**src/rtl/stimulus_pulse_gen.sv**
```systemverilog
// Programmable burst pulse generator with start/busy/done handshake.
// Define PULSE_ECHO_CHECK_EN to enable the capture-path echo check.
module stimulus_pulse_gen #(
  parameter int unsigned CNT_W = 16,
  parameter int unsigned NUM_W = 8
) (
  input  logic             clk,
  input  logic             clrn,
  input  logic             start_i,
  input  logic             abort_i,
  input  logic [CNT_W-1:0] width_i,
  input  logic [CNT_W-1:0] period_i,
  input  logic [NUM_W-1:0] num_i,
  output logic             pulse_o,
  output logic             busy_o,
  output logic             done_o,
  output logic             cfg_err_o,
  output logic [NUM_W-1:0] pulses_sent_o,
  output logic             echo_clr_o,
  input  logic             echo_i,
  output logic [NUM_W-1:0] echo_miss_o
);

  typedef enum logic [1:0] {StIdle, StHigh, StLow, StDone} state_e;

  state_e           state_q, state_d;
  logic [CNT_W-1:0] cnt_q, cnt_d;
  logic [CNT_W-1:0] width_q, width_d;
  logic [CNT_W-1:0] period_q, period_d;
  logic [NUM_W-1:0] num_q, num_d;
  logic [NUM_W-1:0] sent_q, sent_d;
  logic             pulse_q, pulse_d;
  logic             busy_q, busy_d;
  logic             done_q, done_d;
  logic             cfg_err_q, cfg_err_d;
  logic             cfg_ok;

`ifdef PULSE_ECHO_CHECK_EN
  logic             echo_clr_q, echo_clr_d;
  logic [NUM_W-1:0] miss_q, miss_d;

  // One extra LOW cycle is needed so the echo can be sampled before the clear.
  assign cfg_ok = (width_i != '0) && (period_i > width_i) && (num_i != '0) &&
                  ((period_i - width_i) >= CNT_W'(2));
`else
  assign cfg_ok = (width_i != '0) && (period_i > width_i) && (num_i != '0);
`endif

  always_comb begin
    state_d   = state_q;
    cnt_d     = cnt_q;
    width_d   = width_q;
    period_d  = period_q;
    num_d     = num_q;
    sent_d    = sent_q;
    pulse_d   = pulse_q;
    busy_d    = busy_q;
    done_d    = 1'b0;
    cfg_err_d = 1'b0;
`ifdef PULSE_ECHO_CHECK_EN
    miss_d    = miss_q;
`endif

    case (state_q)
      StIdle: begin
        if (start_i) begin
          if (cfg_ok) begin
            width_d  = width_i;
            period_d = period_i;
            num_d    = num_i;
            sent_d   = '0;
`ifdef PULSE_ECHO_CHECK_EN
            miss_d   = '0;
`endif
            cnt_d    = width_i - 1'b1;
            pulse_d  = 1'b1;
            busy_d   = 1'b1;
            state_d  = StHigh;
          end else begin
            cfg_err_d = 1'b1;
          end
        end
      end
      StHigh: begin
        if (cnt_q == '0) begin
          cnt_d   = period_q - width_q - 1'b1;
          pulse_d = 1'b0;
          sent_d  = sent_q + 1'b1;
          state_d = StLow;
        end else begin
          cnt_d = cnt_q - 1'b1;
        end
      end
      StLow: begin
`ifdef PULSE_ECHO_CHECK_EN
        if (cnt_q == CNT_W'(1) && !echo_i) begin
          miss_d = miss_q + 1'b1;
        end
`endif
        if (cnt_q == '0) begin
          if (sent_q < num_q) begin
            cnt_d   = width_q - 1'b1;
            pulse_d = 1'b1;
            state_d = StHigh;
          end else begin
            busy_d  = 1'b0;
            done_d  = 1'b1;
            state_d = StDone;
          end
        end else begin
          cnt_d = cnt_q - 1'b1;
        end
      end
      StDone: begin
        state_d = StIdle;
      end
      default: begin
        state_d = StIdle;
        pulse_d = 1'b0;
        busy_d  = 1'b0;
      end
    endcase

    // Abort overrides every transition; the sent count is kept for inspection.
    if (abort_i && state_q != StIdle) begin
      state_d = StIdle;
      pulse_d = 1'b0;
      busy_d  = 1'b0;
      done_d  = 1'b0;
      sent_d  = sent_q;
`ifdef PULSE_ECHO_CHECK_EN
      miss_d  = miss_q;
`endif
    end

`ifdef PULSE_ECHO_CHECK_EN
    echo_clr_d = (state_d == StIdle) || (state_d == StDone) ||
                 ((state_d == StLow) && (cnt_d == '0));
`endif
  end

  always_ff @(posedge clk or negedge clrn) begin
    if (!clrn) begin
      state_q    <= StIdle;
      cnt_q      <= '0;
      width_q    <= '0;
      period_q   <= '0;
      num_q      <= '0;
      sent_q     <= '0;
      pulse_q    <= 1'b0;
      busy_q     <= 1'b0;
      done_q     <= 1'b0;
      cfg_err_q  <= 1'b0;
`ifdef PULSE_ECHO_CHECK_EN
      echo_clr_q <= 1'b1;
      miss_q     <= '0;
`endif
    end else begin
      state_q    <= state_d;
      cnt_q      <= cnt_d;
      width_q    <= width_d;
      period_q   <= period_d;
      num_q      <= num_d;
      sent_q     <= sent_d;
      pulse_q    <= pulse_d;
      busy_q     <= busy_d;
      done_q     <= done_d;
      cfg_err_q  <= cfg_err_d;
`ifdef PULSE_ECHO_CHECK_EN
      echo_clr_q <= echo_clr_d;
      miss_q     <= miss_d;
`endif
    end
  end

  assign pulse_o       = pulse_q;
  assign busy_o        = busy_q;
  assign done_o        = done_q;
  assign cfg_err_o     = cfg_err_q;
  assign pulses_sent_o = sent_q;

`ifdef PULSE_ECHO_CHECK_EN
  assign echo_clr_o  = echo_clr_q;
  assign echo_miss_o = miss_q;
`else
  logic unused_echo;
  assign unused_echo = echo_i;
  assign echo_clr_o  = 1'b0;
  assign echo_miss_o = '0;
`endif

endmodule
```
**config.mk**
```make
export PLATFORM = asap7
export DESIGN_NAME = stimulus_pulse_gen
export DESIGN_NICKNAME = d
export VERILOG_FILES = /design/src/rtl/stimulus_pulse_gen.sv
export SDC_FILE = /design/constraint.sdc
export NUM_CORES = 1
export LEC_CHECK = 0
export BUFFER_PORTS_ARGS = -buffer_cell BUFx2_ASAP7_75t_R
export CAP_MARGIN = 20
export CORE_AREA = 0.5 0.5 12.4 12.6
export CORNER = BC
export DETAILED_ROUTE_END_ITERATION = 10
export DIE_AREA = 0 0 12.9 13.1
export GPL_TIMING_DRIVEN = 0
export HOLD_SLACK_MARGIN = 15.0
export PLACE_DENSITY = 0.93
export SLEW_MARGIN = 20
export SYNTH_ARGS = -nofsm -noshare
export SYNTH_HDL_FRONTEND = slang
export SYNTH_SLANG_ARGS = --single-unit
```
**constraint.sdc**
```tcl
# times in ps, capacitances in fF
create_clock -name clk -period 825 [get_ports clk]
set_input_delay 41.25 -clock clk [delete_from_list [all_inputs] [get_ports clk]]
set_output_delay 41.25 -clock clk [all_outputs]
set_load 1 [all_outputs]
```
* Yosys cells after proc, flatten, opt, wreduce, memory -nomap -nowiden
Index checks and enable logic that the tools add are counted.
Widths: inputs -> output; s select.
** Storage, ports and cells
- RAM bits :: 0
- Input port bits :: 45
- Output and inout bits :: 21
- Register bits after elaboration :: 70
- ROM bits :: 0
- Memories kept :: 0
- Word-level logic and storage cells :: 85
- Bits in latches :: 0
** Cells by class
- Multiplexer cells :: 35
- Equality and inequality tests :: 13
- $mul :: 0
- Divide/modulo/power cells :: 0
- Reduce and logical (&&, ||, !) cells :: 18
- Order comparisons :: 2
- $add $sub $neg :: 6
- Bitwise logic cells :: 1
- Shift-type cells :: 0
** Operators with widths (count)
- $mux 16 :: 5
- $sub 16x1->16 const B :: 4
- $pmux 16 s3 :: 1
- $mux 8 :: 3
- $ne 3x3->1 const B :: 7
- $gt 16x16->1 :: 1
- $logic_not 16->1 :: 1
- $mux 1 :: 16
- $pmux 8 s2 :: 1
- $reduce_bool 16->1 :: 1
- $sub 16x16->16 :: 1
- $mux 2 :: 6
- $reduce_and 5->1 :: 2
- $add 8x1->8 const B :: 1
- $lt 8x8->1 :: 1
- $pmux 2 s4 :: 1
- $reduce_and 4->1 :: 2
- $reduce_bool 8->1 :: 1
- $ne 2x2->1 const B :: 3
- $reduce_and 6->1 :: 1
- $reduce_bool 3->1 :: 2
- $eq 2x2->1 const B :: 2
- $reduce_bool 2->1 :: 2
- $reduce_bool 4->1 :: 1
- 7 further kinds :: 9

* Logic depth before layout (Yosys ltp)
Gate-level depths: netlist of run 1.
- Depth after elaboration :: 7
- Depth in mapped cells :: 11
- Depth with buffers taken out :: 11

* Worst setup path after synthesis of run 1
OpenSTA, ideal clock, no wires.
- Path kind :: input port to flip-flop
- Start point :: input width_i[3]
- End point :: register sent_q[6] (netlist: pulses_sent_o[6])
- Path buffers :: 2
- Required time :: 810.3 ps
- Cell stages on the path :: 11
- Setup time :: 14.7 ps
- Arrival time :: 297.1 ps
- Path slack :: 513.3 ps
- Cells stage by stage :: BUFx4f > OR4x1 > OR5x1 > OR5x1 > OAI21x1 > NOR2x1 > AND4x2 > NAND2x2 > BUFx4f > AO221x1 > OA21x2
** On the way
- Longest elaborated chain between the ends :: 5
- Elaborated cells on any way between the ends :: 6
- Those cells by class :: order compare (1); eq/ne (1); reduce/logical (4)
** Ends and longest elaborated chain
- start: declaration :: RTL line 11 : input logic [CNT_W-1:0] width_i,
- $gt 16x16->1 or $reduce_bool 16->1 (tied branches) :: RTL line 46 : assign cfg_ok = (width_i != '0) && (period_i > width_i) && (num_i != '0);
- $logic_and 1x1->1 * (2 in a row) :: RTL line 46
- $ne 2x2->1 (no source line) *
- $reduce_and 5->1 (no source line) *
- end signal: assignment :: RTL line 164 : sent_q <= sent_d;
- end: declaration :: RTL line 31 : logic [NUM_W-1:0] sent_q, sent_d;
Mark *: on every way between the ends. The rest lies on a longest branch, timed or not.
A chain may end at the register's enable or synchronous reset.

* Final worst setup path of run 1
- Start point :: register cnt_q[0]
- End point :: register sent_q[5] (netlist: pulses_sent_o[5])
** On the way
- Longest elaborated chain between the ends :: 3
** Ends and longest elaborated chain
- start: declaration :: RTL line 27 : logic [CNT_W-1:0] cnt_q, cnt_d;
- start signal: assignment :: RTL line 160 : cnt_q <= cnt_d;
- $logic_not 16->1 :: RTL line 85 : if (cnt_q == '0) begin
- $ne 2x2->1 (no source line)
- $reduce_and 5->1 (no source line)
No other way between the ends.

==> results of run 1 <==
==> worst min-delay path by stage <==
stage	depth (start not counted)	endpoint	slack (ps)	start
4_1_cts	3	period_q[10]	15	period_i[10]
3_5_place_dp	1	pulse_o	39	pulse_o
6_report	3	period_q[11]	17	period_i[11]
2_1_floorplan	0	busy_o	24	clrn
5_1_grt	3	period_q[11]	16	period_i[11]
3_3_place_gp	1	pulse_o	39	pulse_o
==> logic make-up after synthesis <==
kind of cell | after synthesis | share of synthesized area, %
AO/OA/AOI/OAI | 206 | 26.4
XOR/XNOR | 69 | 12.4
adder cells (fa/ha/maj) | 11 | 1.70
buffers and inverters | 121 | 7.87
flip-flops | 70 | 29.8
other | 2 | 0.0982
AND/OR/NAND/NOR | 213 | 21.7
==> critical path: stages, from the launching register on <==
cell and delay [ps]:
DFFASRHQNx1 40, BUFx2 22, AND4x1 23, BUFx2 22
AND4x1 30, AND5x1 40, NAND3x1 23, OR3x1 35
BUFx2 29, OR4x1 32, OAI21x1 7
==> state kept, by name, summed over array words and instances (netlist names) <==
signal         count
period_q          16
state_q            2
cnt_q             16
cfg_err_o          1
busy_o             1
pulse_o            1
done_o             1
num_q              8
width_q           16
pulses_sent_o      8
==> per-layer routing <==
layer	share of wire (%)	global-route usage [%]	up-vias	routed length, um
M1	-	-	2642	-
M2	29	32.3	3926	615
M3	52	33.0	688	1100
M4	14	2.75	90	305
M5	3.8	3.62	2	80
M6	0.19	0	0	4
M7	0	0	-	0
==> power by group through the flow <==
stage / Combinational (mW) / Sequential, mW / Clock, mW
2_1_floorplan: 0.590 / 0.255 / 0
3_3_place_gp: 0.645 / 0.260 / 0
3_5_place_dp: 0.656 / 0.262 / 0
4_1_cts: 0.660 / 0.259 / 0.109
5_1_grt: 0.692 / 0.263 / 0.113
6_report: 0.672 / 0.260 / 0.110
==> layout by cell type, fill, tap and decap left out, types with 4 or more instances in the layout <==
| cell type | Yosys | final |
|---|---|---|
| AND2x2 | 38 | 38 |
| AND3x1 | 53 | 53 |
| AND4x1 | 13 | 13 |
| AO21x1 | 69 | 69 |
| AO221x1 | 13 | 13 |
| AO22x1 | 14 | 14 |
| AO32x1 | 4 | 4 |
| AOI21x1 | 10 | 10 |
| BUFx2 | 45 | 118 |
| BUFx3 | 6 | 6 |
| BUFx4 | 0 | 9 |
| DFFASRHQNx1 | 70 | 70 |
| INVx1 | 68 | 68 |
| MAJx2 | 10 | 10 |
| NAND2x1 | 56 | 56 |
| NOR2x1 | 7 | 7 |
| OA211x2 | 18 | 18 |
| OA21x2 | 40 | 40 |
| OAI21x1 | 15 | 15 |
| OR2x2 | 10 | 10 |
| OR3x1 | 21 | 21 |
| OR4x1 | 5 | 5 |
| TIEHIx1 | 1 | 70 |
| TIELOx1 | 1 | 9 |
| XNOR2x2 | 61 | 61 |
| XOR2x2 | 8 | 8 |
==> cell type report <==
| class | instances | area, um^2 |
|---|---|---|
| clock buffers | 15 | 2.04 |
| tie cells | 79 | 3.46 |
| plain buffers | 53 | 4.04 |
| repair buffers | 74 | 5.89 |
| flip-flops and latches | 70 | 26.5 |
| well taps | 88 | 2.57 |
| clock inverters | 1 | 0.0729 |
| inverters | 68 | 2.97 |
| multi-input cells | 499 | 55.4 |
| fillers | 591 | 37.5 |
==> timing repair <==
item,4_1_cts,5_1_grt
endpoints found under the hold margin,11,24
hold buffers,11,10
gates resized for setup,0,0
==> flow_metrics.py, run 1 <==
metrics = {
    "floorplan": {
        "fp.dieH_um": 13.1,
        "die-area_um2": 169,
        "start_util_pct": 63.4,
        "std_cell_rows": 44,
        "die_w_um": 12.9,
        "ioPinCount": 66,
        "core-area_um2": 140,
    },
    "global_route": {
        "grt_use_total_pct": 14.8,
        "grt_overflow_total": 0,
        "grt_max_degree": 71,
        "grt_pass1_wl_um": 3130,
        "grt_pass1_vias": 6545,
    },
    "setup_path": {
        "cp-end-kind": "flop",
        "endpoint": "pulses_sent_o[5]",
        "critical_path_class": "reg2reg",
        "r2r_slack_ps": 505,
        "reg2reg_from": "cnt_q[0]",
        "regToRegEndpoint": "pulses_sent_o[5]",
        "setup.worst_path.start": "cnt_q[0]",
        "cp_max_fo": 10,
        "cp-start-kind": "flop",
        "crit_arrival_ps": 354,
        "cp.required_ps": 859,
        "reg2regPathDepth": 10,
    },
    "synth": {
        "synth.largest_area_cell": "DFFASRHQNx1",
        "synthArstFlopShare_pct": 100,
        "ys_ff_latch": 70,
        "synth_common_cells": "DFFASRHQNx1, AO21x1, INVx1, XNOR2x2, NAND2x1",
        "synthTopCellsByArea": "DFFASRHQNx1, XNOR2x2, AO21x1",
        "yosysMostFrequentCell": "DFFASRHQNx1",
        "synthesis.area_um2": 89.1,
        "synth_top_area_share_pct": 29.8,
        "ys.flop_type": "DFFASRHQNx1",
        "synthDistinctLibCells": 43,
        "syn_avg_cell_area_um2": 0.129,
        "synth_seq_area_share_pct": 29.8,
        "synthCells": 692,
        "yosysWarningCount": 1,
    },
    "sta": {
        "finalMaxSlewViolations": 0,
        "finalCriticalPeriod_ps": 320,
        "hold_viol": 0,
        "fin_worst_skew_ps": 3.51,
        "worstMarginPinSlew_ps": 55.6,
        "grt_setup_unrepaired": "false",
        "max_freq_mhz": 3130,
        "timing.hold.ws_ps": 16.5,
        "min_period_over_period_pct": 38.7,
        "setup_viol": 0,
        "worst_slack_ps": 505,
        "timing.max_slew.rel_slack_pct": 82.6,
        "setup_tns_ps": 0,
    },
    "cts": {
        "path_clk_slew_ps": 17,
        "clock_latency_ps": 48,
        "cts_setup_buffers": 0,
        "clock_path_buffers": 2,
        "clk_root_buffer_cell": "BUFx4",
        "numClockSinks": 70,
        "cts_inserted_buffers": 9,
        "cts.htree.levels": 3,
        "cts_tree": "done",
    },
    "cells_and_area": {
        "fin_area_um2": 103,
        "post_route_cells_drive_above_1_share_pct": 40.0,
        "final_core_util_pct": 73.3,
        "fin_nets": 900,
        "fin_cells": 947,
        "syn_to_final_growth_pct": 15.7,
        "antenna_cells": 0,
    },
    "placement": {
        "hpwl_um": 1540,
        "place_ws_ps": 482,
        "dp_cells": 908,
        "gp_congestion": 0.602,
        "port_buffers": 51,
        "place_area_um2": 98.7,
    },
    "flow_run": {
        "maxCapViolCount": 0,
    },
    "pwr": {
        "p_comb_share_pct": 64.5,
        "switching_share_pct": 38.9,
        "ir_worst_vdd_uv": 2880,
        "p_leak_nw": 58.6,
        "power_density_mw_per_mm2": 10100,
        "clkPwrFrac_pct": 10.6,
        "switchingPower_uw": 405,
        "intPower_uw": 637,
        "seqPwrFrac_pct": 24.9,
        "finalPower_mw": 1.04,
    },
    "drt": {
        "wl_per_cell_um": 2.22,
        "via_per_inst": 7.76,
        "drt_wl_total_um": 2110,
        "antenna_left": 0,
        "drtIter0Drc": 140,
        "firstDrtPassIters": 4,
        "drc": 0,
        "vias": 7348,
    },
    "status": {
        "outcome": "finished clean",
    },
    "min_path": {
        "hold_path_class": "in2reg",
    },
}
(Power assumes the default switching activity.)
==> inputs of run 2 (changes only) <==
Settings changed: CORE_AREA 0.5 0.5 12.4 12.6 to 0.5 0.5 13.4 13.6, DIE_AREA 0 0 12.9 13.1 to 0 0 13.9 14.1, PLACE_DENSITY 0.93 to 0.85.
Clock period 825 ps to 262 ps, I/O delays scaled along.
==> flow_metrics.py, run 2 (synthesis results as in run 1) <==
metrics = {
    "global_route": {
        "gr-usage-m3_pct": 33.4,
        "grt_pass1_wl_um": 3690,
        "grt_pass1_vias": 7312,
        "busiest_layer": "M3",
        "grt_max_degree": 71,
        "grt_use_total_pct": 15.0,
        "use_m2_pct": 31.8,
        "m4_usage_pct": 3.95,
        "grt_overflow_total": 0,
    },
    "sta": {
        "timing.max_slew.rel_slack_pct": 81.4,
        "worstMarginPinSlew_ps": 59.5,
        "max_freq_mhz": 3640,
        "finalCriticalPeriod_ps": 275,
        "finalMaxSlewViolations": 0,
        "min_period_over_period_pct": 105,
        "grt_setup_unrepaired": "true",
        "worst_slack_ps": -12.7,
        "fin_worst_skew_ps": 3.64,
        "hold_viol": 0,
        "setup_viol": 17,
    },
    "cells_and_area": {
        "top_regs": "cnt_q (16), period_q (16), width_q (16)",
        "post_route_cells_drive_above_1_share_pct": 51.0,
        "antenna_cells": 0,
        "final_core_util_pct": 70.1,
        "final_cell_mix": "BUFx2, DFFASRHQNx1, TIEHIx1",
        "syn_to_final_growth_pct": 31.2,
        "fin_nets": 1052,
        "final_common_cell": "BUFx2",
        "fin_cells": 1107,
    },
    "floorplan": {
        "start_util_pct": 53.5,
        "fp.dieH_um": 14.1,
        "ioPinCount": 66,
        "std_cell_rows": 48,
        "core-area_um2": 167,
        "die_w_um": 13.9,
        "die-area_um2": 196,
    },
    "setup_path": {
        "critPathTopFamily": "compound AO/OA/AOI/OAI gates",
        "cp.required_ps": 297,
        "cp_max_fo": 4,
        "slowest_stage": "DFFASRHQNx1",
        "critPathBufInv": 1,
        "crit_chain": "INVx2, FAx1, AO21x1, AO221x1, AO222x2, AO31x2, AO21x1, XOR2x2, OA211x2, OA21x2",
        "path_common_cell": "AO21x1",
        "crit_arrival_ps": 310,
        "slowest_delay_ps": 56,
        "critical_path_class": "reg2reg",
        "cp-start-kind": "flop",
        "cp-end-kind": "flop",
    },
    "placement": {
        "hpwl_um": 1500,
        "dp_cells": 916,
        "place_ws_ps": -45.2,
        "port_buffers": 51,
        "gp_congestion": 0.580,
    },
    "drt": {
        "antenna_left": 0,
        "wl_per_cell_um": 2.26,
        "drc": 0,
        "drt_wl_total_um": 2500,
        "firstDrtPassIters": 4,
        "via_per_inst": 7.45,
        "drtIter0Drc": 156,
        "vias": 8252,
    },
    "cts": {
        "cts.htree.levels": 3,
        "clock_latency_ps": 49,
        "clk_root_buffer_cell": "BUFx4",
        "cts_tree": "done",
        "numClockSinks": 70,
        "clock_path_buffers": 2,
        "cts_inserted_buffers": 9,
        "path_clk_slew_ps": 18,
    },
    "status": {
        "violations": "setup timing",
        "outcome": "complete, but fails checks",
    },
    "pwr": {
        "ir_worst_vdd_uv": 10400,
        "p_leak_nw": 69.8,
        "power_density_mw_per_mm2": 30600,
    },
    "min_path": {
        "hold_path_class": "in2reg",
    },
    "flow_run": {
        "maxCapViolCount": 0,
    },
}
## run 2: cell types whose count changed in the layout (fill, tap and decap cells not counted), sizes merged
cell,delta
BUF,+152
## run 2: path summary, 6_finish.rpt
check / from / end / slack (ps) / cells after the start
worst min register to register: pulse_o / pulse_o / 42 / 1
max in group asynchronous: clrn / period_q[7] / 205 / 6
worst max-delay path: width_q[1] / cnt_q[12] / -13 / 10
worst min-delay path: width_i[0] / cnt_q[1] / 16 / 4
min in group asynchronous: clrn / width_q[6] / 28 / 6
worst max register to register: width_q[1] / cnt_q[12] / -13 / 10
## run 2: routing by layer
layer	vias to the layer above	routed length [um]
M4	100	367
M5	6	73
M6	0	5
M1	2944	-
M3	851	1330
M7	-	0
M2	4351	724
## run 2: timing repair
| action | CTS | global route |
|---|---|---|
| hold endpoints to repair | 51 | 17 |
| endpoints found under the setup margin | 25 | 41 |
| pin swaps | 14 | 13 |
| hold buffers | 124 | 5 |
| resized for setup | 11 | 16 |
| setup buffers | 27 | 15 |
| gates cloned | 2 | 1 |
## run 2: layout make-up
| class | instances | area, um^2 |
|---|---|---|
| multi-input combinational | 499 | 56.5 |
| fill | 671 | 49.8 |
| sequential | 70 | 26.5 |
| timing repair buffer | 227 | 17.8 |
| buffer | 52 | 4.67 |
| tie | 79 | 3.46 |
| inverter | 68 | 3.02 |
| tap | 96 | 2.80 |
| clock buffer | 15 | 1.98 |
| clock inverter | 1 | 0.0875 |
## run 2: worst min-delay path: cells and delay by family
kind                   cells  cell delay (ps)
AO/OA/AOI/OAI              2               29
XOR/XNOR                   1               19
buffers and inverters      1               17
## run 2: per-stage QoR
step	power, mW	setup TNS [ps]	hold WS, ps	area [um^2]
3_3_place_gp	2.89	-2026	30.6	100
3_5_place_dp	2.91	-2096	30.7	100
6_report	3.58	-87.5	16.1	117
4_1_cts	3.42	-43.2	15.2	114
2_1_floorplan	2.69	-73.0	-3.80	93.5
5_1_grt	3.65	-148	15.0	117
## run 2: where the power goes
| group | internal (mW) | switching (mW) |
|---|---|---|
| clock | 0.191 | 0.151 |
| combinational | 1.35 | 1.08 |
| sequential | 0.643 | 0.160 |
